Note: the PDK is modified. The flow below ran on ASAP7 with modified .lib files, in which the cells' delays, pin capacitances and power were randomly rescaled. The results are therefore not those of the original ASAP7. The other PDK files (.lef, .gds, wire RC) are unchanged.

File: src/rtl/xmit_pkg.sv
// Shared types and helpers for the transmit traffic generator: FSM state
// encoding, control-block packing and the payload LFSR polynomial taps.
package xmit_pkg;

  typedef enum logic [1:0] {
    IDLE     = 2'd0,
    LO_FRAME = 2'd1,
    HI_FRAME = 2'd2,
    DONE     = 2'd3
  } xmit_state_e;

  // Left-shifting Fibonacci taps for x^8 + x^6 + x^5 + x^4 + 1
  localparam logic [7:0] LFSR_TAPS      = 8'hB8;
  localparam logic [7:0] LFSR_ZERO_SEED = 8'h01;

  // Control block is the frame length repeated in both halves; the caller
  // truncates the result to 2*len_w bits.
  function automatic logic [63:0] pack_ctrl(input logic [31:0] len, input int len_w);
    return ({32'd0, len} << len_w) | {32'd0, len};
  endfunction

endpackage

File: src/rtl/xmit_tgen_lfsr.sv
// Payload PRBS generator for the traffic generator; only built when
// XMIT_TGEN_PRBS_EN is defined.
`ifdef XMIT_TGEN_PRBS_EN
module xmit_tgen_lfsr
  import xmit_pkg::*;
(
  input  logic       clk_sys,
  input  logic       reset,
  input  logic       load,
  input  logic       step,
  input  logic [7:0] seed,
  output logic [7:0] value
);

  logic [7:0] lfsr_q;
  logic [7:0] seed_fix;

  // An all-zero register would lock up, so a zero seed starts at 01
  assign seed_fix = (seed == 8'd0) ? LFSR_ZERO_SEED : seed;
  assign value    = load ? seed_fix : lfsr_q;

  always_ff @(posedge clk_sys or negedge reset) begin
    if (!reset) begin
      lfsr_q <= LFSR_ZERO_SEED;
    end else if (step) begin
      lfsr_q <= {value[6:0], ^(value & LFSR_TAPS)};
    end
  end

endmodule
`endif

File: src/rtl/xmit_traffic_gen.sv
// Transmit traffic generator: loops of cfg_num_lo lo-priority frames followed
// by one hi-priority frame. Define XMIT_TGEN_PRBS_EN for an LFSR payload.
module xmit_traffic_gen
  import xmit_pkg::*;
#(
  parameter int LEN_W  = 12,
  parameter int CNT_W  = 16,
  parameter int DATA_W = 8
) (
  input  logic                 clk_sys,
  input  logic                 reset,
  input  logic                 start,
  input  logic                 stop,
  input  logic [LEN_W-1:0]     cfg_len_lo,
  input  logic [LEN_W-1:0]     cfg_len_hi,
  input  logic [CNT_W-1:0]     cfg_num_lo,
  input  logic [CNT_W-1:0]     cfg_num_loops,
  input  logic [DATA_W-1:0]    cfg_seed_lo,
  input  logic [DATA_W-1:0]    cfg_seed_hi,
  input  logic                 f_ready,
  output logic [DATA_W-1:0]    f_data_in,
  output logic [2*LEN_W-1:0]   f_ctrl_in,
  output logic                 f_rec_data_valid,
  output logic                 f_rec_frame_valid,
  output logic                 f_hi_priority,
  output logic                 busy,
  output logic                 done,
  output logic [CNT_W-1:0]     frame_cnt
);

  xmit_state_e        state_q, state_d;
  logic [LEN_W-1:0]   len_lo_q, len_hi_q, beat_q, cur_len;
  logic [CNT_W-1:0]   num_lo_q, num_loops_q, lo_sent_q, loop_q, frame_cnt_q;
  logic [DATA_W-1:0]  seed_lo_q, seed_hi_q, seed_cur, payload;
  logic               stop_q, in_frame, xfer, last_xfer, stop_pend, loop_end;

  assign in_frame  = (state_q == LO_FRAME) || (state_q == HI_FRAME);
  assign cur_len   = (state_q == HI_FRAME) ? len_hi_q : len_lo_q;
  assign seed_cur  = (state_q == HI_FRAME) ? seed_hi_q : seed_lo_q;
  assign xfer      = in_frame && f_ready;
  assign last_xfer = xfer && (beat_q == cur_len - LEN_W'(1));
  // A stop arriving on the final beat still ends the run after this frame
  assign stop_pend = stop_q || stop;
  assign loop_end  = (num_loops_q != '0) && (loop_q + CNT_W'(1) == num_loops_q);

  always_comb begin
    state_d = state_q;
    case (state_q)
      IDLE: begin
        if (start) state_d = (cfg_num_lo != '0) ? LO_FRAME : HI_FRAME;
      end
      LO_FRAME: begin
        if (last_xfer) begin
          if (stop_pend)                          state_d = DONE;
          else if (lo_sent_q + CNT_W'(1) < num_lo_q) state_d = LO_FRAME;
          else                                    state_d = HI_FRAME;
        end
      end
      HI_FRAME: begin
        if (last_xfer) begin
          if (stop_pend || loop_end) state_d = DONE;
          else if (num_lo_q != '0)   state_d = LO_FRAME;
          else                       state_d = HI_FRAME;
        end
      end
      DONE:    state_d = IDLE;
      default: state_d = IDLE;
    endcase
  end

  always_ff @(posedge clk_sys or negedge reset) begin
    if (!reset) begin
      state_q     <= IDLE;
      len_lo_q    <= '0;
      len_hi_q    <= '0;
      num_lo_q    <= '0;
      num_loops_q <= '0;
      seed_lo_q   <= '0;
      seed_hi_q   <= '0;
      beat_q      <= '0;
      lo_sent_q   <= '0;
      loop_q      <= '0;
      frame_cnt_q <= '0;
      stop_q      <= 1'b0;
    end else begin
      state_q <= state_d;
      if ((state_q == IDLE) && start) begin
        // Configuration is frozen here for the whole run; zero length means one beat
        len_lo_q    <= (cfg_len_lo == '0) ? LEN_W'(1) : cfg_len_lo;
        len_hi_q    <= (cfg_len_hi == '0) ? LEN_W'(1) : cfg_len_hi;
        num_lo_q    <= cfg_num_lo;
        num_loops_q <= cfg_num_loops;
        seed_lo_q   <= cfg_seed_lo;
        seed_hi_q   <= cfg_seed_hi;
        beat_q      <= '0;
        lo_sent_q   <= '0;
        loop_q      <= '0;
        frame_cnt_q <= '0;
        stop_q      <= stop;
      end else if (in_frame) begin
        if (stop) stop_q <= 1'b1;
        if (last_xfer) begin
          beat_q      <= '0;
          frame_cnt_q <= frame_cnt_q + CNT_W'(1);
          if (state_q == LO_FRAME) begin
            seed_lo_q <= seed_lo_q + DATA_W'(1);
            lo_sent_q <= lo_sent_q + CNT_W'(1);
          end else begin
            seed_hi_q <= seed_hi_q + DATA_W'(1);
            lo_sent_q <= '0;
            loop_q    <= loop_q + CNT_W'(1);
          end
        end else if (xfer) begin
          beat_q <= beat_q + LEN_W'(1);
        end
      end else if (state_q == DONE) begin
        stop_q <= 1'b0;
      end
    end
  end

`ifdef XMIT_TGEN_PRBS_EN
  logic [7:0] prbs;

  xmit_tgen_lfsr u_lfsr (
    .clk_sys (clk_sys),
    .reset   (reset),
    .load    (f_rec_frame_valid),
    .step    (xfer),
    .seed    (8'(seed_cur)),
    .value   (prbs)
  );

  assign payload = DATA_W'(prbs);
`else
  assign payload = seed_cur;
`endif

  // All outputs decode from registered state, so a stall freezes them
  assign f_rec_data_valid  = in_frame;
  assign f_rec_frame_valid = in_frame && (beat_q == '0);
  assign f_ctrl_in         = f_rec_frame_valid ? (2*LEN_W)'(pack_ctrl(32'(cur_len), LEN_W)) : '0;
  assign f_data_in         = in_frame ? payload : '0;
  assign f_hi_priority     = (state_q == HI_FRAME);
  assign busy              = (state_q != IDLE);
  assign done              = (state_q == DONE);
  assign frame_cnt         = frame_cnt_q;

endmodule

File: config.mk
export PLATFORM = asap7
export DESIGN_NAME = xmit_traffic_gen
export DESIGN_NICKNAME = d
export VERILOG_FILES = /design/src/rtl/xmit_pkg.sv /design/src/rtl/xmit_tgen_lfsr.sv /design/src/rtl/xmit_traffic_gen.sv
export SDC_FILE = /design/constraint.sdc
export NUM_CORES = 1
export LEC_CHECK = 0
export BC_NLDM_LIB_FILES = /design/modified/asap7sc7p5t_AO_RVT_FF_nldm_211120.lib /design/modified/asap7sc7p5t_INVBUF_RVT_FF_nldm_220122.lib /design/modified/asap7sc7p5t_OA_RVT_FF_nldm_211120.lib /design/modified/asap7sc7p5t_SIMPLE_RVT_FF_nldm_211120.lib /design/modified/asap7sc7p5t_SEQ_RVT_FF_nldm_220123.lib
export BUFFER_PORTS_ARGS = -buffer_cell BUFx2_ASAP7_75t_R
export CORE_MARGIN = 1
export CORE_UTILIZATION = 35
export CORNER = BC
export DETAILED_ROUTE_END_ITERATION = 6
export PLACE_DENSITY = 0.58
export SYNTH_ARGS = -nofsm -noshare
export SYNTH_HDL_FRONTEND = slang
export SYNTH_SLANG_ARGS = --single-unit
File: constraint.sdc
# times in ps, capacitances in fF
create_clock -name clk_sys -period 640 [get_ports clk_sys]
set_input_delay 128 -clock clk_sys [delete_from_list [all_inputs] [get_ports clk_sys]]
set_output_delay 128 -clock clk_sys [all_outputs]
set_load 2 [all_outputs]
File: asap7_excerpts/config.mk
# Excerpt of asap7/config.mk
# The design's config.mk overrides what is set with ?=.
export DONT_USE_CELLS          = *x1p*_ASAP7* *xp*_ASAP7*
export DONT_USE_CELLS          += SDF* ICG*
export IO_PLACER_H             ?= M4
export IO_PLACER_V             ?= M5
export PLACE_DENSITY ?= 0.60
export MIN_ROUTING_LAYER       ?= M2
export MIN_CLK_ROUTING_LAYER   ?= M4
export MAX_ROUTING_LAYER       ?= M7
File: asap7_excerpts/tech.lef
# Excerpt of asap7/lef/asap7_tech_1x_201209.lef
LAYER M2
  TYPE ROUTING ;
  DIRECTION HORIZONTAL ;
  WIDTH 0.018 ;
  PITCH 0.045 0.036 ;
END M2
LAYER M3
  TYPE ROUTING ;
  DIRECTION VERTICAL ;
  PITCH 0.036 ;
  WIDTH 0.018 ;
END M3
LAYER M4
  TYPE ROUTING ;
  DIRECTION HORIZONTAL ;
  PITCH 0.048 ;
  WIDTH 0.024 ;
END M4
LAYER M5
  TYPE ROUTING ;
  DIRECTION VERTICAL ;
  PITCH 0.048 ;
  WIDTH 0.024 ;
END M5
LAYER M6
  TYPE ROUTING ;
  DIRECTION HORIZONTAL ;
  PITCH 0.064 ;
  WIDTH 0.032 ;
END M6
LAYER M7
  TYPE ROUTING ;
  DIRECTION VERTICAL ;
  PITCH 0.064 ;
  WIDTH 0.032 ;
  TYPE ROUTING ;
  DIRECTION VERTICAL ;
END M7
# Excerpt of asap7/lef/asap7sc7p5t_28_R_1x_220121a.lef
SITE asap7sc7p5t
  CLASS CORE ;
  SIZE 0.054 BY 0.270 ;
END asap7sc7p5t
File: asap7_excerpts/setRC.tcl
# Excerpt of asap7/setRC.tcl
# Resistance in kohm and capacitance in fF, per um of wire. Final timing uses extracted values instead.
set_layer_rc -layer M2 -resistance 4.62311E-02 -capacitance 1.84542E-01
set_layer_rc -layer M3 -resistance 3.63251E-02 -capacitance 1.53955E-01
set_layer_rc -layer M4 -resistance 2.03083E-02 -capacitance 1.89434E-01
set_layer_rc -layer M5 -resistance 1.93005E-02 -capacitance 1.71593E-01
set_layer_rc -layer M6 -resistance 1.18619E-02 -capacitance 1.76146E-01
set_layer_rc -layer M7 -resistance 1.25311E-02 -capacitance 1.47030E-01
set_wire_rc -signal -resistance 3.23151E-02 -capacitance 1.73323E-01
set_wire_rc -clock -resistance 5.13971E-02 -capacitance 1.44549E-01
File: asap7_excerpts/modified/cells.lib
/* modified .lib (not the original values) */
/* Excerpt of the modified library that the flow read. Cells: for some kinds of gate, the type with
   the most instances after synthesis of the first run. Some cells of the worst setup path after
   synthesis of the first run are included. Delay tables are given for some arcs of that path, cut
   to the rows and columns near its slews and loads. Further tables are examples, with their first
   few index points only. Units and nominal conditions, the same in each file, are given once. Other
   cells, attributes and tables are omitted. */
/* /design/modified/asap7sc7p5t_AO_RVT_FF_nldm_211120.lib (modified) */
library (asap7sc7p5t_AO_RVT_FF_nldm_211120) {
  delay_model : table_lookup;
  capacitive_load_unit (1,ff);
  leakage_power_unit : "1pW";
  time_unit : "1ps";
  voltage_unit : "1V";
  nom_voltage : 0.77;
  lu_table_template (delay_template_7x7_x1) {
    variable_1 : input_net_transition;
    variable_2 : total_output_net_capacitance;
  }
  power_lut_template (power_template_7x7_x1) {
    variable_1 : input_transition_time;
    variable_2 : total_output_net_capacitance;
  }
  cell (AO21x1_ASAP7_75t_R) {
    area : 0.08748;
    leakage_power () {
      value : 105.799;
    }
    pin (Y) {
      direction : output;
      function : "(A1 * A2) + (B)";
      max_capacitance : 46.08;
      internal_power () {
        related_pin : "B";
        when : "(!A1 * !A2)";
        rise_power (power_template_7x7_x1) {
          index_1 ("5, 10, 20");
          index_2 ("0.72, 1.44");
          values ( \
            "0.117089, 0.122598", \
            "0.111467, 0.116", \
            "0.108175, 0.112284" \
          );
        }
      }
    }
    pin (A1) {
      direction : input;
      capacitance : 0.78121;
      rise_capacitance : 0.78121;
      fall_capacitance : 0.770612;
    }
    pin (A2) {
      direction : input;
      capacitance : 0.799058;
      rise_capacitance : 0.799058;
      fall_capacitance : 0.798841;
    }
    pin (B) {
      direction : input;
      capacitance : 0.799423;
      rise_capacitance : 0.789791;
      fall_capacitance : 0.799423;
    }
  }
  cell (AO31x2_ASAP7_75t_R) {
    area : 0.23328;
    pin (Y) {
      direction : output;
      function : "(A1 * A2 * A3) + (B)";
      max_capacitance : 92.16;
      timing () {
        related_pin : "A2";
        timing_sense : positive_unate;
        timing_type : combinational;
        cell_rise (delay_template_7x7_x1) {
          index_1 ("10, 20, 40, 80");
          index_2 ("1.44, 2.88, 5.76");
          values ( \
            "28.4849, 32.8248, 40.2757", \
            "31.7188, 36.1184, 43.5885", \
            "36.4517, 40.8745, 48.4471", \
            "43.3582, 47.8502, 55.4902" \
          );
        }
      }
    }
    pin (A1) {
      direction : input;
      capacitance : 1.55813;
      rise_capacitance : 1.5375;
      fall_capacitance : 1.55813;
    }
    pin (A2) {
      direction : input;
      capacitance : 1.45866;
      rise_capacitance : 1.45866;
      fall_capacitance : 1.4566;
    }
    pin (A3) {
      direction : input;
      capacitance : 1.44598;
      rise_capacitance : 1.44598;
      fall_capacitance : 1.444;
    }
    pin (B) {
      direction : input;
      capacitance : 1.25492;
      rise_capacitance : 1.25492;
      fall_capacitance : 1.25407;
    }
  }
  cell (AOI211x1_ASAP7_75t_R) {
    area : 0.17496;
    pin (Y) {
      direction : output;
      function : "(!A1 * !B * !C) + (!A2 * !B * !C)";
      max_capacitance : 46.08;
      timing () {
        related_pin : "A2";
        timing_sense : negative_unate;
        timing_type : combinational;
        cell_rise (delay_template_7x7_x1) {
          index_1 ("10, 20, 40, 80");
          index_2 ("0.72, 1.44, 2.88");
          values ( \
            "17.6633, 22.515, 31.9631", \
            "19.9252, 25.26, 34.9576", \
            "22.9857, 28.9762, 39.781", \
            "26.9423, 34.2694, 46.6757" \
          );
        }
      }
    }
    pin (A1) {
      direction : input;
      capacitance : 1.15387;
      rise_capacitance : 1.14295;
      fall_capacitance : 1.15387;
    }
    pin (A2) {
      direction : input;
      capacitance : 1.25622;
      rise_capacitance : 1.2363;
      fall_capacitance : 1.25622;
    }
    pin (B) {
      direction : input;
      capacitance : 1.22859;
      rise_capacitance : 1.20804;
      fall_capacitance : 1.22859;
    }
    pin (C) {
      direction : input;
      capacitance : 1.3352;
      rise_capacitance : 1.3352;
      fall_capacitance : 1.33312;
    }
  }
}
/* /design/modified/asap7sc7p5t_INVBUF_RVT_FF_nldm_220122.lib (modified) */
library (asap7sc7p5t_INVBUF_RVT_FF_nldm_211120) {
  lu_table_template (delay_template_7x7_x1) {
    variable_1 : input_net_transition;
    variable_2 : total_output_net_capacitance;
  }
  cell (BUFx2_ASAP7_75t_R) {
    area : 0.0729;
    leakage_power () {
      value : 95.6765;
    }
    pin (Y) {
      direction : output;
      function : "A";
      max_capacitance : 92.16;
      timing () {
        related_pin : "A";
        timing_sense : positive_unate;
        timing_type : combinational;
        cell_fall (delay_template_7x7_x1) {
          index_1 ("40, 80, 160");
          index_2 ("5.76, 11.52");
          values ( \
            "50.4838, 62.5736", \
            "62.4424, 74.867", \
            "79.4065, 92.0767" \
          );
        }
      }
    }
    pin (A) {
      direction : input;
      capacitance : 0.715532;
      rise_capacitance : 0.715532;
      fall_capacitance : 0.715115;
    }
  }
  cell (BUFx4f_ASAP7_75t_R) {
    area : 0.11664;
    pin (Y) {
      direction : output;
      function : "A";
      max_capacitance : 184.32;
      timing () {
        related_pin : "A";
        timing_sense : positive_unate;
        timing_type : combinational;
        cell_rise (delay_template_7x7_x1) {
          index_1 ("20, 40, 80");
          index_2 ("11.52, 23.04");
          values ( \
            "39.6367, 53.11", \
            "46.0218, 59.5437", \
            "54.1729, 67.753" \
          );
        }
      }
    }
    pin (A) {
      direction : input;
      capacitance : 1.35154;
      rise_capacitance : 1.35154;
      fall_capacitance : 1.35084;
    }
  }
  cell (INVx1_ASAP7_75t_R) {
    area : 0.04374;
    leakage_power () {
      value : 42.7272;
    }
    pin (Y) {
      direction : output;
      function : "!A";
      max_capacitance : 46.08;
      timing () {
        related_pin : "A";
        timing_sense : negative_unate;
        timing_type : combinational;
        cell_rise (delay_template_7x7_x1) {
          index_1 ("5, 10");
          index_2 ("0.72, 1.44");
          values ( \
            "7.25876, 10.0188", \
            "9.32443, 12.3691" \
          );
        }
      }
    }
    pin (A) {
      direction : input;
      capacitance : 0.717902;
      rise_capacitance : 0.717862;
      fall_capacitance : 0.717902;
    }
  }
}
/* /design/modified/asap7sc7p5t_OA_RVT_FF_nldm_211120.lib (modified) */
library (asap7sc7p5t_OA_RVT_FF_nldm_211120) {
  lu_table_template (delay_template_7x7_x1) {
    variable_1 : input_net_transition;
    variable_2 : total_output_net_capacitance;
  }
  cell (OA21x2_ASAP7_75t_R) {
    area : 0.10206;
    leakage_power () {
      value : 254.545;
    }
    pin (Y) {
      direction : output;
      function : "(A1 * B) + (A2 * B)";
      max_capacitance : 92.16;
      timing () {
        related_pin : "A1";
        timing_sense : positive_unate;
        timing_type : combinational;
        cell_rise (delay_template_7x7_x1) {
          index_1 ("5, 10, 20");
          index_2 ("1.44, 2.88, 5.76");
          values ( \
            "26.5106, 30.7999, 38.1473", \
            "28.9877, 33.2781, 40.6197", \
            "33.7371, 37.9833, 45.3099" \
          );
        }
      }
    }
    pin (A1) {
      direction : input;
      capacitance : 0.636908;
      rise_capacitance : 0.628424;
      fall_capacitance : 0.636908;
    }
    pin (A2) {
      direction : input;
      capacitance : 0.667945;
      rise_capacitance : 0.667945;
      fall_capacitance : 0.667874;
    }
    pin (B) {
      direction : input;
      capacitance : 0.655411;
      rise_capacitance : 0.655411;
      fall_capacitance : 0.64813;
    }
  }
}
/* /design/modified/asap7sc7p5t_SIMPLE_RVT_FF_nldm_211120.lib (modified) */
library (asap7sc7p5t_SIMPLE_RVT_FF_nldm_250407) {
  lu_table_template (delay_template_7x7) {
    variable_1 : input_net_transition;
    variable_2 : total_output_net_capacitance;
  }
  power_lut_template (power_template_7x7) {
    variable_1 : input_transition_time;
    variable_2 : total_output_net_capacitance;
  }
  cell (AND3x1_ASAP7_75t_R) {
    area : 0.08748;
    cell_leakage_power : 68.9961;
    leakage_power () {
      value : 68.9961;
    }
    pin (Y) {
      direction : output;
      function : "(A * B * C)";
      max_capacitance : 46.08;
    }
    pin (A) {
      direction : input;
      capacitance : 0.764387;
      rise_capacitance : 0.763334;
      fall_capacitance : 0.764387;
    }
    pin (B) {
      direction : input;
      capacitance : 0.716563;
      rise_capacitance : 0.716563;
      fall_capacitance : 0.703493;
    }
    pin (C) {
      direction : input;
      capacitance : 0.755138;
      rise_capacitance : 0.755138;
      fall_capacitance : 0.741169;
    }
  }
  cell (AND4x2_ASAP7_75t_R) {
    area : 0.11664;
    pin (Y) {
      direction : output;
      function : "(A * B * C * D)";
      max_capacitance : 92.16;
      timing () {
        related_pin : "A";
        timing_sense : positive_unate;
        timing_type : combinational;
        cell_rise (delay_template_7x7) {
          index_1 ("40, 80");
          index_2 ("2.88, 5.76");
          values ( \
            "61.2411, 70.4029", \
            "72.8689, 82.0309" \
          );
        }
      }
    }
    pin (A) {
      direction : input;
      capacitance : 0.768512;
      rise_capacitance : 0.767249;
      fall_capacitance : 0.768512;
    }
    pin (B) {
      direction : input;
      capacitance : 0.717961;
      rise_capacitance : 0.717961;
      fall_capacitance : 0.705178;
    }
    pin (C) {
      direction : input;
      capacitance : 0.715299;
      rise_capacitance : 0.715299;
      fall_capacitance : 0.702102;
    }
    pin (D) {
      direction : input;
      capacitance : 0.736045;
      rise_capacitance : 0.736045;
      fall_capacitance : 0.721739;
    }
  }
  cell (NAND2x1_ASAP7_75t_R) {
    area : 0.08748;
    cell_leakage_power : 113.916;
    leakage_power () {
      value : 113.916;
    }
    pin (Y) {
      direction : output;
      function : "(!A) + (!B)";
      max_capacitance : 46.08;
      timing () {
        related_pin : "A";
        timing_sense : negative_unate;
        timing_type : combinational;
        cell_rise (delay_template_7x7) {
          index_1 ("5, 10");
          index_2 ("0.72, 1.44, 2.88");
          values ( \
            "13.5711, 17.0751, 23.8863", \
            "16.4395, 19.9644, 26.8219" \
          );
        }
      }
    }
    pin (A) {
      direction : input;
      capacitance : 1.25162;
      rise_capacitance : 1.25162;
      fall_capacitance : 1.21256;
    }
    pin (B) {
      direction : input;
      capacitance : 1.25344;
      rise_capacitance : 1.25157;
      fall_capacitance : 1.25344;
    }
  }
  cell (NOR2x1_ASAP7_75t_R) {
    area : 0.08748;
    cell_leakage_power : 63.3046;
    leakage_power () {
      value : 63.3046;
    }
    pin (Y) {
      direction : output;
      function : "(!A * !B)";
      max_capacitance : 46.08;
      timing () {
        related_pin : "A";
        timing_sense : negative_unate;
        timing_type : combinational;
        cell_rise (delay_template_7x7) {
          index_1 ("5, 10, 20");
          index_2 ("0.72, 1.44");
          values ( \
            "12.0128, 15.3573", \
            "14.1705, 17.6218", \
            "16.9504, 21.0653" \
          );
        }
      }
      internal_power () {
        related_pin : "B";
        rise_power (power_template_7x7) {
          index_1 ("5, 10");
          index_2 ("0.72, 1.44");
          values ( \
            "0.786749, 0.804931", \
            "0.766534, 0.781612" \
          );
        }
      }
    }
    pin (A) {
      direction : input;
      capacitance : 1.24196;
      rise_capacitance : 1.20013;
      fall_capacitance : 1.24196;
    }
    pin (B) {
      direction : input;
      capacitance : 1.25878;
      rise_capacitance : 1.25878;
      fall_capacitance : 1.25654;
    }
  }
  cell (OR3x1_ASAP7_75t_R) {
    area : 0.08748;
    cell_leakage_power : 69.8944;
    leakage_power () {
      value : 69.8944;
    }
    pin (Y) {
      direction : output;
      function : "(A) + (B) + (C)";
      max_capacitance : 46.08;
    }
    pin (A) {
      direction : input;
      capacitance : 0.725601;
      rise_capacitance : 0.725601;
      fall_capacitance : 0.724238;
    }
    pin (B) {
      direction : input;
      capacitance : 0.680638;
      rise_capacitance : 0.667621;
      fall_capacitance : 0.680638;
    }
    pin (C) {
      direction : input;
      capacitance : 0.717357;
      rise_capacitance : 0.702811;
      fall_capacitance : 0.717357;
    }
  }
  cell (OR4x1_ASAP7_75t_R) {
    area : 0.10206;
    pin (Y) {
      direction : output;
      function : "(A) + (B) + (C) + (D)";
      max_capacitance : 46.08;
      timing () {
        related_pin : "B";
        timing_sense : positive_unate;
        timing_type : combinational;
        cell_fall (delay_template_7x7) {
          index_1 ("10, 20, 40, 80");
          index_2 ("1.44, 2.88, 5.76");
          values ( \
            "42.1688, 49.3613, 61.4789", \
            "45.4326, 52.6285, 64.7583", \
            "51.4937, 58.7985, 71.0925", \
            "60.8874, 68.3748, 80.9182" \
          );
        }
      }
    }
    pin (A) {
      direction : input;
      capacitance : 0.729192;
      rise_capacitance : 0.729192;
      fall_capacitance : 0.727472;
    }
    pin (B) {
      direction : input;
      capacitance : 0.681146;
      rise_capacitance : 0.66838;
      fall_capacitance : 0.681146;
    }
    pin (C) {
      direction : input;
      capacitance : 0.679691;
      rise_capacitance : 0.665629;
      fall_capacitance : 0.679691;
    }
    pin (D) {
      direction : input;
      capacitance : 0.699792;
      rise_capacitance : 0.684504;
      fall_capacitance : 0.699792;
    }
  }
  cell (TIEHIx1_ASAP7_75t_R) {
    area : 0.04374;
    cell_leakage_power : 0.908088;
    leakage_power () {
      value : 0.908088;
    }
    pin (H) {
      direction : output;
      function : "1";
    }
  }
  cell (XNOR2x2_ASAP7_75t_R) {
    area : 0.16038;
    cell_leakage_power : 305.643;
    leakage_power () {
      value : 305.643;
    }
    pin (Y) {
      direction : output;
      function : "(A * B) + (!A * !B)";
      max_capacitance : 92.16;
      timing () {
        related_pin : "A";
        timing_sense : non_unate;
        timing_type : combinational;
        cell_rise (delay_template_7x7) {
          index_1 ("5, 10, 20");
          index_2 ("1.44, 2.88, 5.76");
          values ( \
            "26.7485, 29.6735, 34.9248", \
            "28.239, 31.1709, 36.417", \
            "30.8476, 33.7758, 39.0354" \
          );
        }
      }
    }
    pin (A) {
      direction : input;
      capacitance : 1.41773;
      rise_capacitance : 1.40934;
      fall_capacitance : 1.41773;
    }
    pin (B) {
      direction : input;
      capacitance : 1.32879;
      rise_capacitance : 1.32879;
      fall_capacitance : 1.20286;
    }
  }
}
/* /design/modified/asap7sc7p5t_SEQ_RVT_FF_nldm_220123.lib (modified) */
library (asap7sc7p5t_SEQ_RVT_FF_nldm_220123) {
  lu_table_template (delay_template_7x7) {
    variable_1 : input_net_transition;
    variable_2 : total_output_net_capacitance;
  }
  power_lut_template (passive_power_template_7x1) {
    variable_1 : input_transition_time;
  }
  cell (DFFASRHQNx1_ASAP7_75t_R) {
    area : 0.37908;
    leakage_power () {
      value : 224.992;
    }
    pin (QN) {
      direction : output;
      function : "IQN";
      max_capacitance : 46.08;
      timing () {
        related_pin : "CLK";
        timing_sense : non_unate;
        timing_type : rising_edge;
        cell_fall (delay_template_7x7) {
          index_1 ("5, 10");
          index_2 ("5.76, 11.52");
          values ( \
            "99.8101, 127.308", \
            "102.527, 130.024" \
          );
        }
      }
    }
    pin (CLK) {
      direction : input;
      capacitance : 0.447805;
      rise_capacitance : 0.447805;
      fall_capacitance : 0.447633;
      internal_power () {
        when : "(!D * !RESETN * !SETN * !QN)";
        rise_power (passive_power_template_7x1) {
          index_1 ("5, 10, 20");
          values ( \
            "0.592065, 0.583498, 0.5752" \
          );
        }
      }
    }
    pin (D) {
      direction : input;
      capacitance : 0.554852;
      rise_capacitance : 0.554852;
      fall_capacitance : 0.552255;
    }
    pin (RESETN) {
      direction : input;
      capacitance : 0.714589;
      rise_capacitance : 0.714589;
      fall_capacitance : 0.71227;
    }
    pin (SETN) {
      direction : input;
      capacitance : 1.03637;
      rise_capacitance : 1.03428;
      fall_capacitance : 1.03637;
    }
    ff (IQN,IQNN) {
      clear : "!SETN";
      clocked_on : "CLK";
      next_state : "!D";
      preset : "!RESETN";
    }
  }
}
(results with the modified .lib)
# == The excerpt's cells in the synthesized netlist of the first run ==
# synth_cell_usage
cell_type,count,area_um2
DFFASRHQNx1,135,51.176
AO21x1,121,10.585
INVx1,101,4.418
NOR2x1,80,6.998
OR3x1,63,5.511
BUFx2,63,4.593
AND3x1,46,4.024
NAND2x1,44,3.849
XNOR2x2,35,5.613
OA21x2,33,3.368
OR4x1,28,2.858
AO31x2,5,1.166
AOI211x1,5,0.875
AND4x2,1,0.117
BUFx4f,1,0.117
TIEHIx1,1,0.044
other types (29),309,36.683
all cells,1071,141.995

# == Slew, load and delay along the worst setup path after synthesis of the first run ==
# Ideal clock, no wire load.
# synth_path_start
path_type,reg2reg
launch_clk_at_ps,0.0
# synth_arcs
cell_type,pins,edges,in_slew_ps,output_load_fF,cell_delay_ps,t_out_ps
DFFASRHQNx1,CLK to QN,rise to fall,0.0,7.43,105.1,105.1
BUFx2,A to Y,fall to fall,85.2,7.80,67.9,173.0
OR4x1,A to Y,fall to fall,41.8,0.82,47.6,220.6
AO222x2,C1 to Y,fall to fall,16.9,3.06,58.7,279.3
OR4x1,B to Y,fall to fall,26.5,2.45,52.5,331.7
AOI211x1,A2 to Y,fall to rise,29.4,2.37,33.6,365.3
AND4x2,A to Y,rise to rise,57.9,5.22,73.9,439.2
AO21x2,A1 to Y,rise to rise,41.7,6.20,47.6,486.8
BUFx4f,A to Y,rise to rise,38.8,12.05,46.3,533.1
AO31x2,A2 to Y,rise to rise,37.6,1.46,35.9,569.0
AO31x2,A2 to Y,rise to rise,17.5,0.55,28.2,597.2
# synth_path_end
arrival_ps,597.2
t_required_ps,613.2
path_slack_ps,15.9

(results with the modified .lib)
==> flow_summary.json, run 1 <==
{
  "route.detailed.drc": 0,
  "p_int_w": 0.00191,
  "rsz0062_at_grt": "yes",
  "required_ps": 740,
  "avgSynthCellArea_um2": 0.133,
  "grt_pass1_wl_um": 5270,
  "grt.m2_usage_pct": 20.7,
  "startpoint_type": "flop",
  "clk_pin_slew_worst_paths_ps": 22,
  "ir_drop_uv": 3410,
  "fin_area_um2": 170,
  "worstSetupPathType": "flop to flop",
  "gr-usage-m4_pct": 2.49,
  "hold_viol_final": 0,
  "grt_usage_pct": 8.52,
  "holdBufCountCts": 0,
  "p_switching_w": 0.000852,
  "p_sw_share_pct": 30.9,
  "cp-end-kind": "flop",
  "grt-ovfl-total": 0,
  "timing.fmax_ghz": 1.57,
  "p_clk_share_pct": 21.4,
  "layout_min_cycle_time_ps": 639,
  "ys_seq_area_share_pct": 36.0,
  "synth_ff_type": "DFFASRHQNx1",
  "io_buffers": 129,
  "nets": 1424,
  "io_pins": 130,
  "fin_tns_setup_ps": 0,
  "worst_hold_path_type": "input port to async pin",
  "cts_tree": "done",
  "critPathBufInv": 3,
  "power_leakage_nw": 124,
  "worstPathCellList": "INVx4 > BUFx12f > AND3x1 > OA222x2 > AND5x1 > XNOR2x2 > AND3x4 > AO21x2 > BUFx6f > OA211x2 > OAI22x1",
  "use_m3_pct": 16.4,
  "yosys.cell_types.count": 45,
  "start_util_pct": 35.4,
  "skew_ps": 6.60,
  "power_density_mw_per_mm2": 16200,
  "grt_pass1_vias": 9987,
  "pre_cts_slack_ps": -2.41,
  "maxCapViolations": 0,
  "numCtsBuffers": 17,
  "status": "completed",
  "totalWireLength_um": 3500,
  "timing.final.crit_share_pct": 99.8,
  "gp_congestion": 0.579,
  "die_y_um": 22.1,
  "ys_warn_count": 1,
  "finalMaxSlewViolations": 0,
  "ys_async_sr_fraction_pct": 100,
  "die-area_um2": 490,
  "cp_slowest_stage_delay_ps": 109,
  "worst_slew_pin_slew_ps": 243,
  "relSlewSlack_pct": 24.1,
  "synth-seq-cells": 135,
  "nFillCells": 2072,
  "post_drt_via_cell_ratio": 7.56,
  "antenna_left": 0,
  "hpwl_um": 2610,
  "area_growth_pct": 19.8,
  "drive_above_1_share_pct": 31.8,
  "cts_buffer_depth": 2,
  "crit_family": "compound AO/OA/AOI/OAI gates",
  "die_w_um": 22.1,
  "sequentialPowerShare_pct": 32.5,
  "clock-sinks": 135,
  "drtIter0Drc": 386,
  "vias": 11400,
  "clock_latency_ps": 127,
  "wl_per_cell_um": 2.32,
  "grt_max_degree": 95,
  "path_max_fanout": 12,
  "h-tree-depth": 4,
  "arrival_ps": 739,
  "globalRoute.busiestLayer": "M2",
  "placed_cell_area_um2": 161,
  "setup_viol": 0,
  "synth_area_um2": 142,
  "rows": 74,
  "syn_inst": 1071,
  "diodes": 0,
  "cts_root_buf": "BUFx4",
  "core_um2": 401,
  "critPathSlowestCell": "DFFASRHQNx1",
  "p_comb_share_pct": 46.1,
  "firstDrtPassIters": 4,
  "fin_ws_ps": 1.44
}
[cell families (layout without fill, tap and decap cells)]
kind of cell / Yosys count / in the layout / synth area share (%)
compound gates: 306 / 308 / 24.4
simple gates: 403 / 403 / 27.0
other cells: 1 / 135 / 0.0308
xor+xnor: 44 / 44 / 4.97
buf+inv: 182 / 335 / 7.58
flops: 135 / 135 / 36.0
[power groups by stage]
stage / logic [W] / registers, W / clock network, W
floorplan: 0.00102 / 0.000877 / 0
global placement: 0.00119 / 0.000912 / 0
detailed placement: 0.00119 / 0.000911 / 0
CTS: 0.00121 / 0.000896 / 0.000597
global route: 0.00131 / 0.000907 / 0.000610
finish: 0.00127 / 0.000898 / 0.000590
[final timing paths]
kind | from | end | slack (ps) | cells past startpoint
setup / recovery | state_q[1]$_DFFE_PN0P_ | seed_hi_q[2]$_DFFE_PN0P_ | 1 | 11
hold / removal | reset | num_loops_q[12]$_DFFE_PN0P_ | 5 | 1
setup reg to reg | state_q[1]$_DFFE_PN0P_ | seed_hi_q[2]$_DFFE_PN0P_ | 1 | 11
hold reg to reg | lo_sent_q[12]$_DFFE_PN0P_ | lo_sent_q[12]$_DFFE_PN0P_ | 81 | 1
max in group asynchronous | reset | beat_q[1]$_DFFE_PN0P_ | 466 | 2
min in group clk_sys | cfg_num_loops[5] | num_loops_q[5]$_DFFE_PN0P_ | 19 | 2
[cells in the mapped netlist (10+ instances only)]
master       count  area [um2]
INVx1          101        4.42
AO21x1         121        10.6
AND5x1          12        1.40
OA21x2          33        3.37
AOI21x1         18        2.10
BUFx2           63        4.59
OR3x1           63        5.51
AND2x2          30        2.62
NOR3x1          10        1.60
XNOR2x2         35        5.61
AND3x1          46        4.02
OA211x2         30        3.50
BUFx3           12        1.05
NOR2x1          80        7.00
NAND2x1         44        3.85
AND4x1          42        4.29
DFFASRHQNx1    135        51.2
OR4x1           28        2.86
OR2x2           27        2.36
OAI21x1         25        2.92
OAI22x1         15        2.19
AO32x1          19        2.22
[metrics by stage]
| step | std cells | hold WS [ps] | total power (W) | utilization, % |
|---|---|---|---|---|
| after detailed placement | 1460 | 80.0 | 0.00210 | 40.2 |
| after global routing | 1508 | 0.537 | 0.00283 | 42.4 |
| after global placement | 1460 | 79.5 | 0.00210 | 40.2 |
| after floorplan | 1205 | 76.0 | 0.00190 | - |
| after CTS | 1498 | 2.95 | 0.00271 | 41.9 |
| final | 1508 | 4.84 | 0.00276 | 42.4 |
[sequential cells by signal (all words and copies together) (netlist names)]
signal,cells
frame_cnt,16
beat_q,12
lo_sent_q,16
stop_q,1
state_q,2
seed_lo_q,8
loop_q,16
len_lo_q,12
num_lo_q,16
seed_hi_q,8
len_hi_q,12
num_loops_q,16
[layout make-up]
class,count,area [um2],share of cell area [%]
clock buffers,29,5.60,3.29
multi-input cells,755,81.2,47.7
inverters,103,4.59,2.70
repair buffers,200,17.2,10.1
clock inverters,3,0.233,0.137
tie cells,135,5.90,3.47
well taps,148,4.32,2.54
flip-flops and latches,135,51.2,30.1
[worst reg2reg max path, delay by kind of cell (launching register included)]
kind,cells,stage delay [ps]
buffers and inverters,3,116
DFF,1,109
xor gates and xnor gates,1,47
AOI/OAI and AO/OA,4,194
and+or+nand+nor,3,147
[repair_timing]
item | in CTS | in global routing
setup buffers | 5 | 6
cloned | 1 | 4
pin swaps | 3 | 17
setup endpoints to repair | 41 | 64
resized for setup | 8 | 31
[cells in the final DEF (no fill, tap or decap), types with 35 or more instances in the layout]
cell type / n
AND3x1: 43
AND4x1: 41
AO21x1: 120
BUFx2: 119
BUFx3: 59
DFFASRHQNx1: 135
INVx1: 100
NAND2x1: 42
NOR2x1: 80
OR3x1: 63
TIEHIx1: 135
XNOR2x2: 35
[metal layers]
layer / routed length [um] / vias up
M1: - / 4248
M2: 1420 / 6399
M3: 1690 / 636
M4: 277 / 123
M5: 105 / 0
M6: 0 / 0
M7: 0 / -
Note: power is estimated with default switching activity, not from simulation.
==> inputs of run 2 (changes only) <==
--- a/config.mk
+++ b/config.mk
@@ -5,13 +5,14 @@
 export SDC_FILE = /design/constraint.sdc
 export NUM_CORES = 1
 export LEC_CHECK = 0
+export ABC_CLOCK_PERIOD_IN_PS = 640
 export BC_NLDM_LIB_FILES = /design/modified/asap7sc7p5t_AO_RVT_FF_nldm_211120.lib /design/modified/asap7sc7p5t_INVBUF_RVT_FF_nldm_220122.lib /design/modified/asap7sc7p5t_OA_RVT_FF_nldm_211120.lib /design/modified/asap7sc7p5t_SIMPLE_RVT_FF_nldm_211120.lib /design/modified/asap7sc7p5t_SEQ_RVT_FF_nldm_220123.lib
-export BUFFER_PORTS_ARGS = -buffer_cell BUFx2_ASAP7_75t_R
 export CORE_MARGIN = 1
-export CORE_UTILIZATION = 35
+export CORE_UTILIZATION = 55
 export CORNER = BC
 export DETAILED_ROUTE_END_ITERATION = 6
-export PLACE_DENSITY = 0.58
+export DONT_BUFFER_PORTS = 1
+export PLACE_DENSITY = 0.78
 export SYNTH_ARGS = -nofsm -noshare
 export SYNTH_HDL_FRONTEND = slang
 export SYNTH_SLANG_ARGS = --single-unit
(results with the modified .lib)
==> run 2 against run 1 <==
The run now ends with negative setup slack unresolved. Global-route usage up 3.0 points. Register-to-register slack worse by 7 ps. Hold slack better by 2.2 ps. Via count down 2.3%. Setup slack worse by 6.7 ps. Utilization up 22 points. Clock power up 4.2%. Total power down 3.0%. Largest power group unchanged.
==> flow_summary.json, run 2 (synthesis gave the netlist of run 1 again) <==
{
  "cts_root_buf": "BUFx4",
  "power_density_mw_per_mm2": 16400,
  "grt_max_degree": 136,
  "wl_m3_um": 1570,
  "cts_buffer_depth": 2,
  "hold_depth": 1,
  "numCtsBuffers": 17,
  "rows": 59,
  "totalWireLength_um": 3190,
  "worstSetupPathType": "flop to flop",
  "core_um2": 255,
  "timing.fmax_ghz": 1.55,
  "final_cell_mix": "DFFASRHQNx1, TIEHIx1, AO21x1, INVx1, NOR2x1",
  "area_growth_pct": 15.2,
  "arrival_ps": 744,
  "nFillCells": 1311,
  "rsz0062_at_grt": "yes",
  "worst_slew_pin_slew_ps": 160,
  "worst_hold_path_type": "input port to flop",
  "clock-sinks": 135,
  "nets": 1352,
  "h-tree-depth": 4,
  "m4_length_um": 389,
  "grt_usage_pct": 11.5,
  "power_leakage_nw": 118,
  "finalMaxSlewViolations": 0,
  "startpoint_type": "flop",
  "maxCapViolations": 0,
  "die_y_um": 18.1,
  "vias": 11100,
  "cp-end-kind": "flop",
  "firstDrtPassIters": 6,
  "timing.rr.start": "state_q[1]$_DFFE_PN0P_",
  "io_pins": 130,
  "fin_area_um2": 164,
  "min_to": "seed_lo_q[1]$_DFFE_PN0P_",
  "m2Wirelength_um": 1130,
  "start_util_pct": 55.6,
  "grt-ovfl-total": 0,
  "io_buffers": 0,
  "hold_viol_final": 0,
  "layout_min_cycle_time_ps": 645,
  "die_w_um": 18.1,
  "wl_per_cell_um": 2.27,
  "setup_viol": 13,
  "status": "finished, violations left",
  "drive_above_1_share_pct": 27.9,
  "ir_drop_uv": 5950,
  "required_ps": 739,
  "reg2reg_depth": 11,
  "grt_pass1_vias": 9609,
  "instances_no_fill": 1405,
  "placed_cell_area_um2": 150,
  "diodes": 0,
  "fin_ws_ps": -5.26,
  "path_max_fanout": 6,
  "gp_congestion": 0.584,
  "cts_tree": "done",
  "hold_start": "start",
  "r2r_end": "lo_sent_q[9]$_DFFE_PN0P_",
  "failed_checks": "negative setup slack",
  "timing.final.crit_share_pct": 101,
  "r2r_slack_ps": -5,
  "hpwl_um": 2300,
  "skew_ps": 7.00,
  "grt_pass1_wl_um": 4870,
  "dp_cells": 1300,
  "clk_pin_slew_worst_paths_ps": 23,
  "post_drt_via_cell_ratio": 7.93,
  "die-area_um2": 326,
  "antenna_left": 0,
  "relSlewSlack_pct": 50.1,
  "route.detailed.drc": 0,
  "fin_tns_setup_ps": -37.3,
  "drtIter0Drc": 294,
  "clock_latency_ps": 124
}
run 2: report_power, final:
group	switching [W]	internal [W]	leakage [nW]
sequential	0.000170	0.000725	17.4
clock	0.000139	0.000476	6.52
combinational	0.000521	0.000643	94.5
run 2: layer usage:
layer	vias to the layer above	share of wire, %	track usage, %
M7	-	0	0
M6	0	0	0
M5	0	3.2	2.83
M4	112	12	3.46
M3	822	49	22.9
M2	6107	35	27.4
M1	4103	-	-
run 2: timing repair:
item                                    4_1_cts  5_1_grt
endpoints found under the setup margin       31       57
setup buffers                                11        3
cloned                                        1        2
endpoints found under the hold margin       185       16
hold buffers                                 51        5
pin swaps                                     6        5
run 2: critical path, stage by stage, from the launching register on:
cell and delay [ps]:
DFFASRHQNx1 111, BUFx6f 51, BUFx4f 31, OR4x1 45, AO222x2 65, OR4x1 54
AOI211x1 30, AND4x2 67, AO21x2 53, BUFx3 43, AND4x1 43, AO21x1 24
run 2: stage by stage:
step	setup WS [ps]	utilization, %	hold WS [ps]	power [W]
after detailed placement	0.384	58.9	80.6	0.00198
final	-5.26	64.0	7.05	0.00267
after floorplan	15.9	-	76.0	0.00190
after global placement	4.59	58.9	79.0	0.00197
after CTS	-1.96	63.4	0.433	0.00264
after global routing	-16.3	64.0	1.25	0.00273
run 2: worst max path at each step:
stage	from	to	slack, ps
2_1_floorplan	state_q[1]$_DFFE_PN0P_	seed_lo_q[7]$_DFFE_PN0P_	16
3_3_place_gp	state_q[1]$_DFFE_PN0P_	seed_hi_q[0]$_DFFE_PN0P_	5
3_5_place_dp	state_q[1]$_DFFE_PN0P_	seed_hi_q[0]$_DFFE_PN0P_	0.4
4_1_cts	state_q[1]$_DFFE_PN0P_	f_ctrl_in[18]	-2
5_1_grt	state_q[1]$_DFFE_PN0P_	lo_sent_q[9]$_DFFE_PN0P_	-16
6_report	state_q[1]$_DFFE_PN0P_	lo_sent_q[9]$_DFFE_PN0P_	-5
run 2: layout make-up:
class / count / area [um2] / area share (%)
clock buffers: 27 / 5.86 / 3.58
well taps: 118 / 3.44 / 2.10
repair buffers: 127 / 11.5 / 7.02
repair inverters: 1 / 0.0583 / 0.0357
tie cells: 135 / 5.90 / 3.61
multi-input cells: 755 / 80.7 / 49.3
flip-flops and latches: 135 / 51.2 / 31.3
clock inverters: 4 / 0.321 / 0.196
inverters: 103 / 4.59 / 2.81
==> inputs of run 3 (changes only) <==
--- a/config.mk
+++ b/config.mk
@@ -7,7 +7,7 @@
 export LEC_CHECK = 0
 export ABC_CLOCK_PERIOD_IN_PS = 640
 export BC_NLDM_LIB_FILES = /design/modified/asap7sc7p5t_AO_RVT_FF_nldm_211120.lib /design/modified/asap7sc7p5t_INVBUF_RVT_FF_nldm_220122.lib /design/modified/asap7sc7p5t_OA_RVT_FF_nldm_211120.lib /design/modified/asap7sc7p5t_SIMPLE_RVT_FF_nldm_211120.lib /design/modified/asap7sc7p5t_SEQ_RVT_FF_nldm_220123.lib
-export CORE_MARGIN = 1
+export CORE_ASPECT_RATIO = 0.6
 export CORE_UTILIZATION = 55
 export CORNER = BC
 export DETAILED_ROUTE_END_ITERATION = 6
(results with the modified .lib)
==> run 3 against run 2 <==
The run still ends with negative setup slack unresolved. Utilization grew 0.66 points. Sequential cell count is the same. First-iteration DRC count grew 22%. Total power shrank 1.6%. Die area grew 0.65%. Via count grew 3.7%. Sequential share of layout area grew 0.20 points. Wire length grew 7.6%. Register-to-register slack gained 2 ps. Critical path type unchanged. Combinational power is essentially flat. Critical path depth is the same. Largest cell class unchanged.
==> flow_summary.json, run 3 (synthesis gave the netlist of run 1 again) <==
{
  "grt_pass1_wl_um": 5170,
  "die_w_um": 22.7,
  "timing.fmax_ghz": 1.55,
  "vias": 11600,
  "rows": 45,
  "firstDrtPassIters": 4,
  "area_growth_pct": 14.4,
  "cts_root_buf": "BUFx4",
  "nets": 1354,
  "clock-sinks": 135,
  "path_common_cell": "BUFx6f",
  "startpoint_type": "flop",
  "fin_area_um2": 162,
  "pre_cts_slack_ps": -17.7,
  "worst_hold_path_type": "input port to flop",
  "wl_per_cell_um": 2.49,
  "hold_depth": 2,
  "grt_usage_pct": 12.4,
  "layout_min_cycle_time_ps": 644,
  "min_to": "seed_lo_q[5]$_DFFE_PN0P_",
  "hold_viol_final": 0,
  "skew_ps": 14.8,
  "worst_slew_pin_slew_ps": 253,
  "failed_checks": "negative setup slack",
  "die-area_um2": 329,
  "post_drt_via_cell_ratio": 8.38,
  "cp-end-kind": "flop",
  "rsz0062_at_grt": "yes",
  "placed_cell_area_um2": 149,
  "grt_max_degree": 136,
  "setup_viol": 5,
  "die_y_um": 14.4,
  "cts_tree": "done",
  "io_pins": 130,
  "required_ps": 737,
  "h-tree-depth": 4,
  "finalMaxSlewViolations": 0,
  "core_um2": 251,
  "timing.final.crit_share_pct": 101,
  "start_util_pct": 56.5,
  "drive_above_1_share_pct": 28.3,
  "ir_drop_uv": 5030,
  "cp_slowest_stage_delay_ps": 101,
  "critPathBufInv": 3,
  "crit_family": "simple AND/OR/NAND/NOR gates",
  "worstSetupStartpoint": "state_q[0]$_DFFE_PN0P_",
  "grt_pass1_vias": 9635,
  "r2r_slack_ps": -4,
  "timing.rr.start": "state_q[0]$_DFFE_PN0P_",
  "reg2reg_depth": 11,
  "antenna_left": 0,
  "status": "finished, violations left",
  "worstSetupPathType": "flop to flop",
  "final_cell_mix": "DFFASRHQNx1, TIEHIx1, AO21x1, INVx1, NOR2x1",
  "r2r_end": "beat_q[9]$_DFFE_PN0P_",
  "arrival_ps": 741,
  "clk_pin_slew_worst_paths_ps": 22,
  "route.detailed.drc": 0,
  "fin_ws_ps": -3.56,
  "hpwl_um": 2470,
  "hold_start": "cfg_seed_lo[5]",
  "totalWireLength_um": 3430,
  "numCtsBuffers": 17,
  "drtIter0Drc": 359,
  "power_density_mw_per_mm2": 16200,
  "worstPathCellList": "BUFx3 > BUFx6f > AND3x1 > OA222x2 > AND5x1 > XNOR2x2 > AND3x4 > AO21x2 > BUFx6f > OR5x1 > NAND2x1",
  "relSlewSlack_pct": 21.1,
  "maxCapViolations": 0,
  "critPathSlowestCell": "DFFASRHQNx1",
  "io_buffers": 0,
  "power_leakage_nw": 118,
  "diodes": 0,
  "path_max_fanout": 7,
  "grt-ovfl-total": 0,
  "clock_latency_ps": 133,
  "gp_congestion": 0.615,
  "cts_buffer_depth": 2
}
-- run 3: cell count changes in the layout (fill, tap and decap cells not counted), sizes merged --
cell,before,now
INV,108,109
OA21,34,33
BUF,154,156
-- run 3: layout make-up --
type,count,area (um2)
inverter,103,4.61
fill,1278,88.8
clock buffer,26,4.93
multi-input combinational,754,80.9
timing repair buffer,130,11.8
sequential,135,51.2
tap,90,2.62
clock inverter,5,0.379
timing repair inverter,1,0.0875
tie,135,5.90
-- run 3: worst reg2reg max path, stage by stage, from the launching register on --
cell and delay (ps):
DFFASRHQNx1 101, BUFx3 47, BUFx6f 32, AND3x1 40, OA222x2 62, AND5x1 60
XNOR2x2 47, AND3x4 47, AO21x2 55, BUFx6f 45, OR5x1 56, NAND2x1 18
-- run 3: how the worst max path moves through the flow --
stage / to / cells after the start
after global routing: f_ctrl_in[13] / 8
after global placement: loop_q[6]$_DFFE_PN0P_ / 10
after floorplan: seed_lo_q[7]$_DFFE_PN0P_ / 10
after CTS: lo_sent_q[3]$_DFFE_PN0P_ / 10
after detailed placement: loop_q[6]$_DFFE_PN0P_ / 10
final: beat_q[9]$_DFFE_PN0P_ / 11
-- run 3: what timing repair did --
item	CTS	global route
hold endpoints to repair	189	1
setup endpoints to repair	67	72
pin swaps	6	22
gates cloned	4	1
setup buffers	15	9
hold buffers	55	2
-- run 3: metrics by stage --
stage	TNS [ps]	hold slack, ps	instances	power (W)	utilization [%]
final	-10.0	6.63	1379	0.00263	64.7
after global routing	-280	1.16	1379	0.00269	64.7
after CTS	-2.90	0.979	1367	0.00258	63.9
after detailed placement	-201	79.5	1263	0.00198	59.3
after global placement	-64.0	79.8	1263	0.00197	59.3
after floorplan	0	76.0	1205	0.00190	-
-- run 3: power by group --
part	internal [W]	switching, W
Sequential	0.000726	0.000175
Combinational	0.000658	0.000536
Clock	0.000402	0.000133
-- run 3: metal layers --
layer  wire length (um)  GRT usage, %  part of all wire (%)
M2                 1250          32.4                    36
M3                 1460          20.9                    42
M4                  591          5.13                    17
M5                  131          3.28                   3.8
M6                    1        0.0583                 0.029
M7                    1        0.0694                 0.029
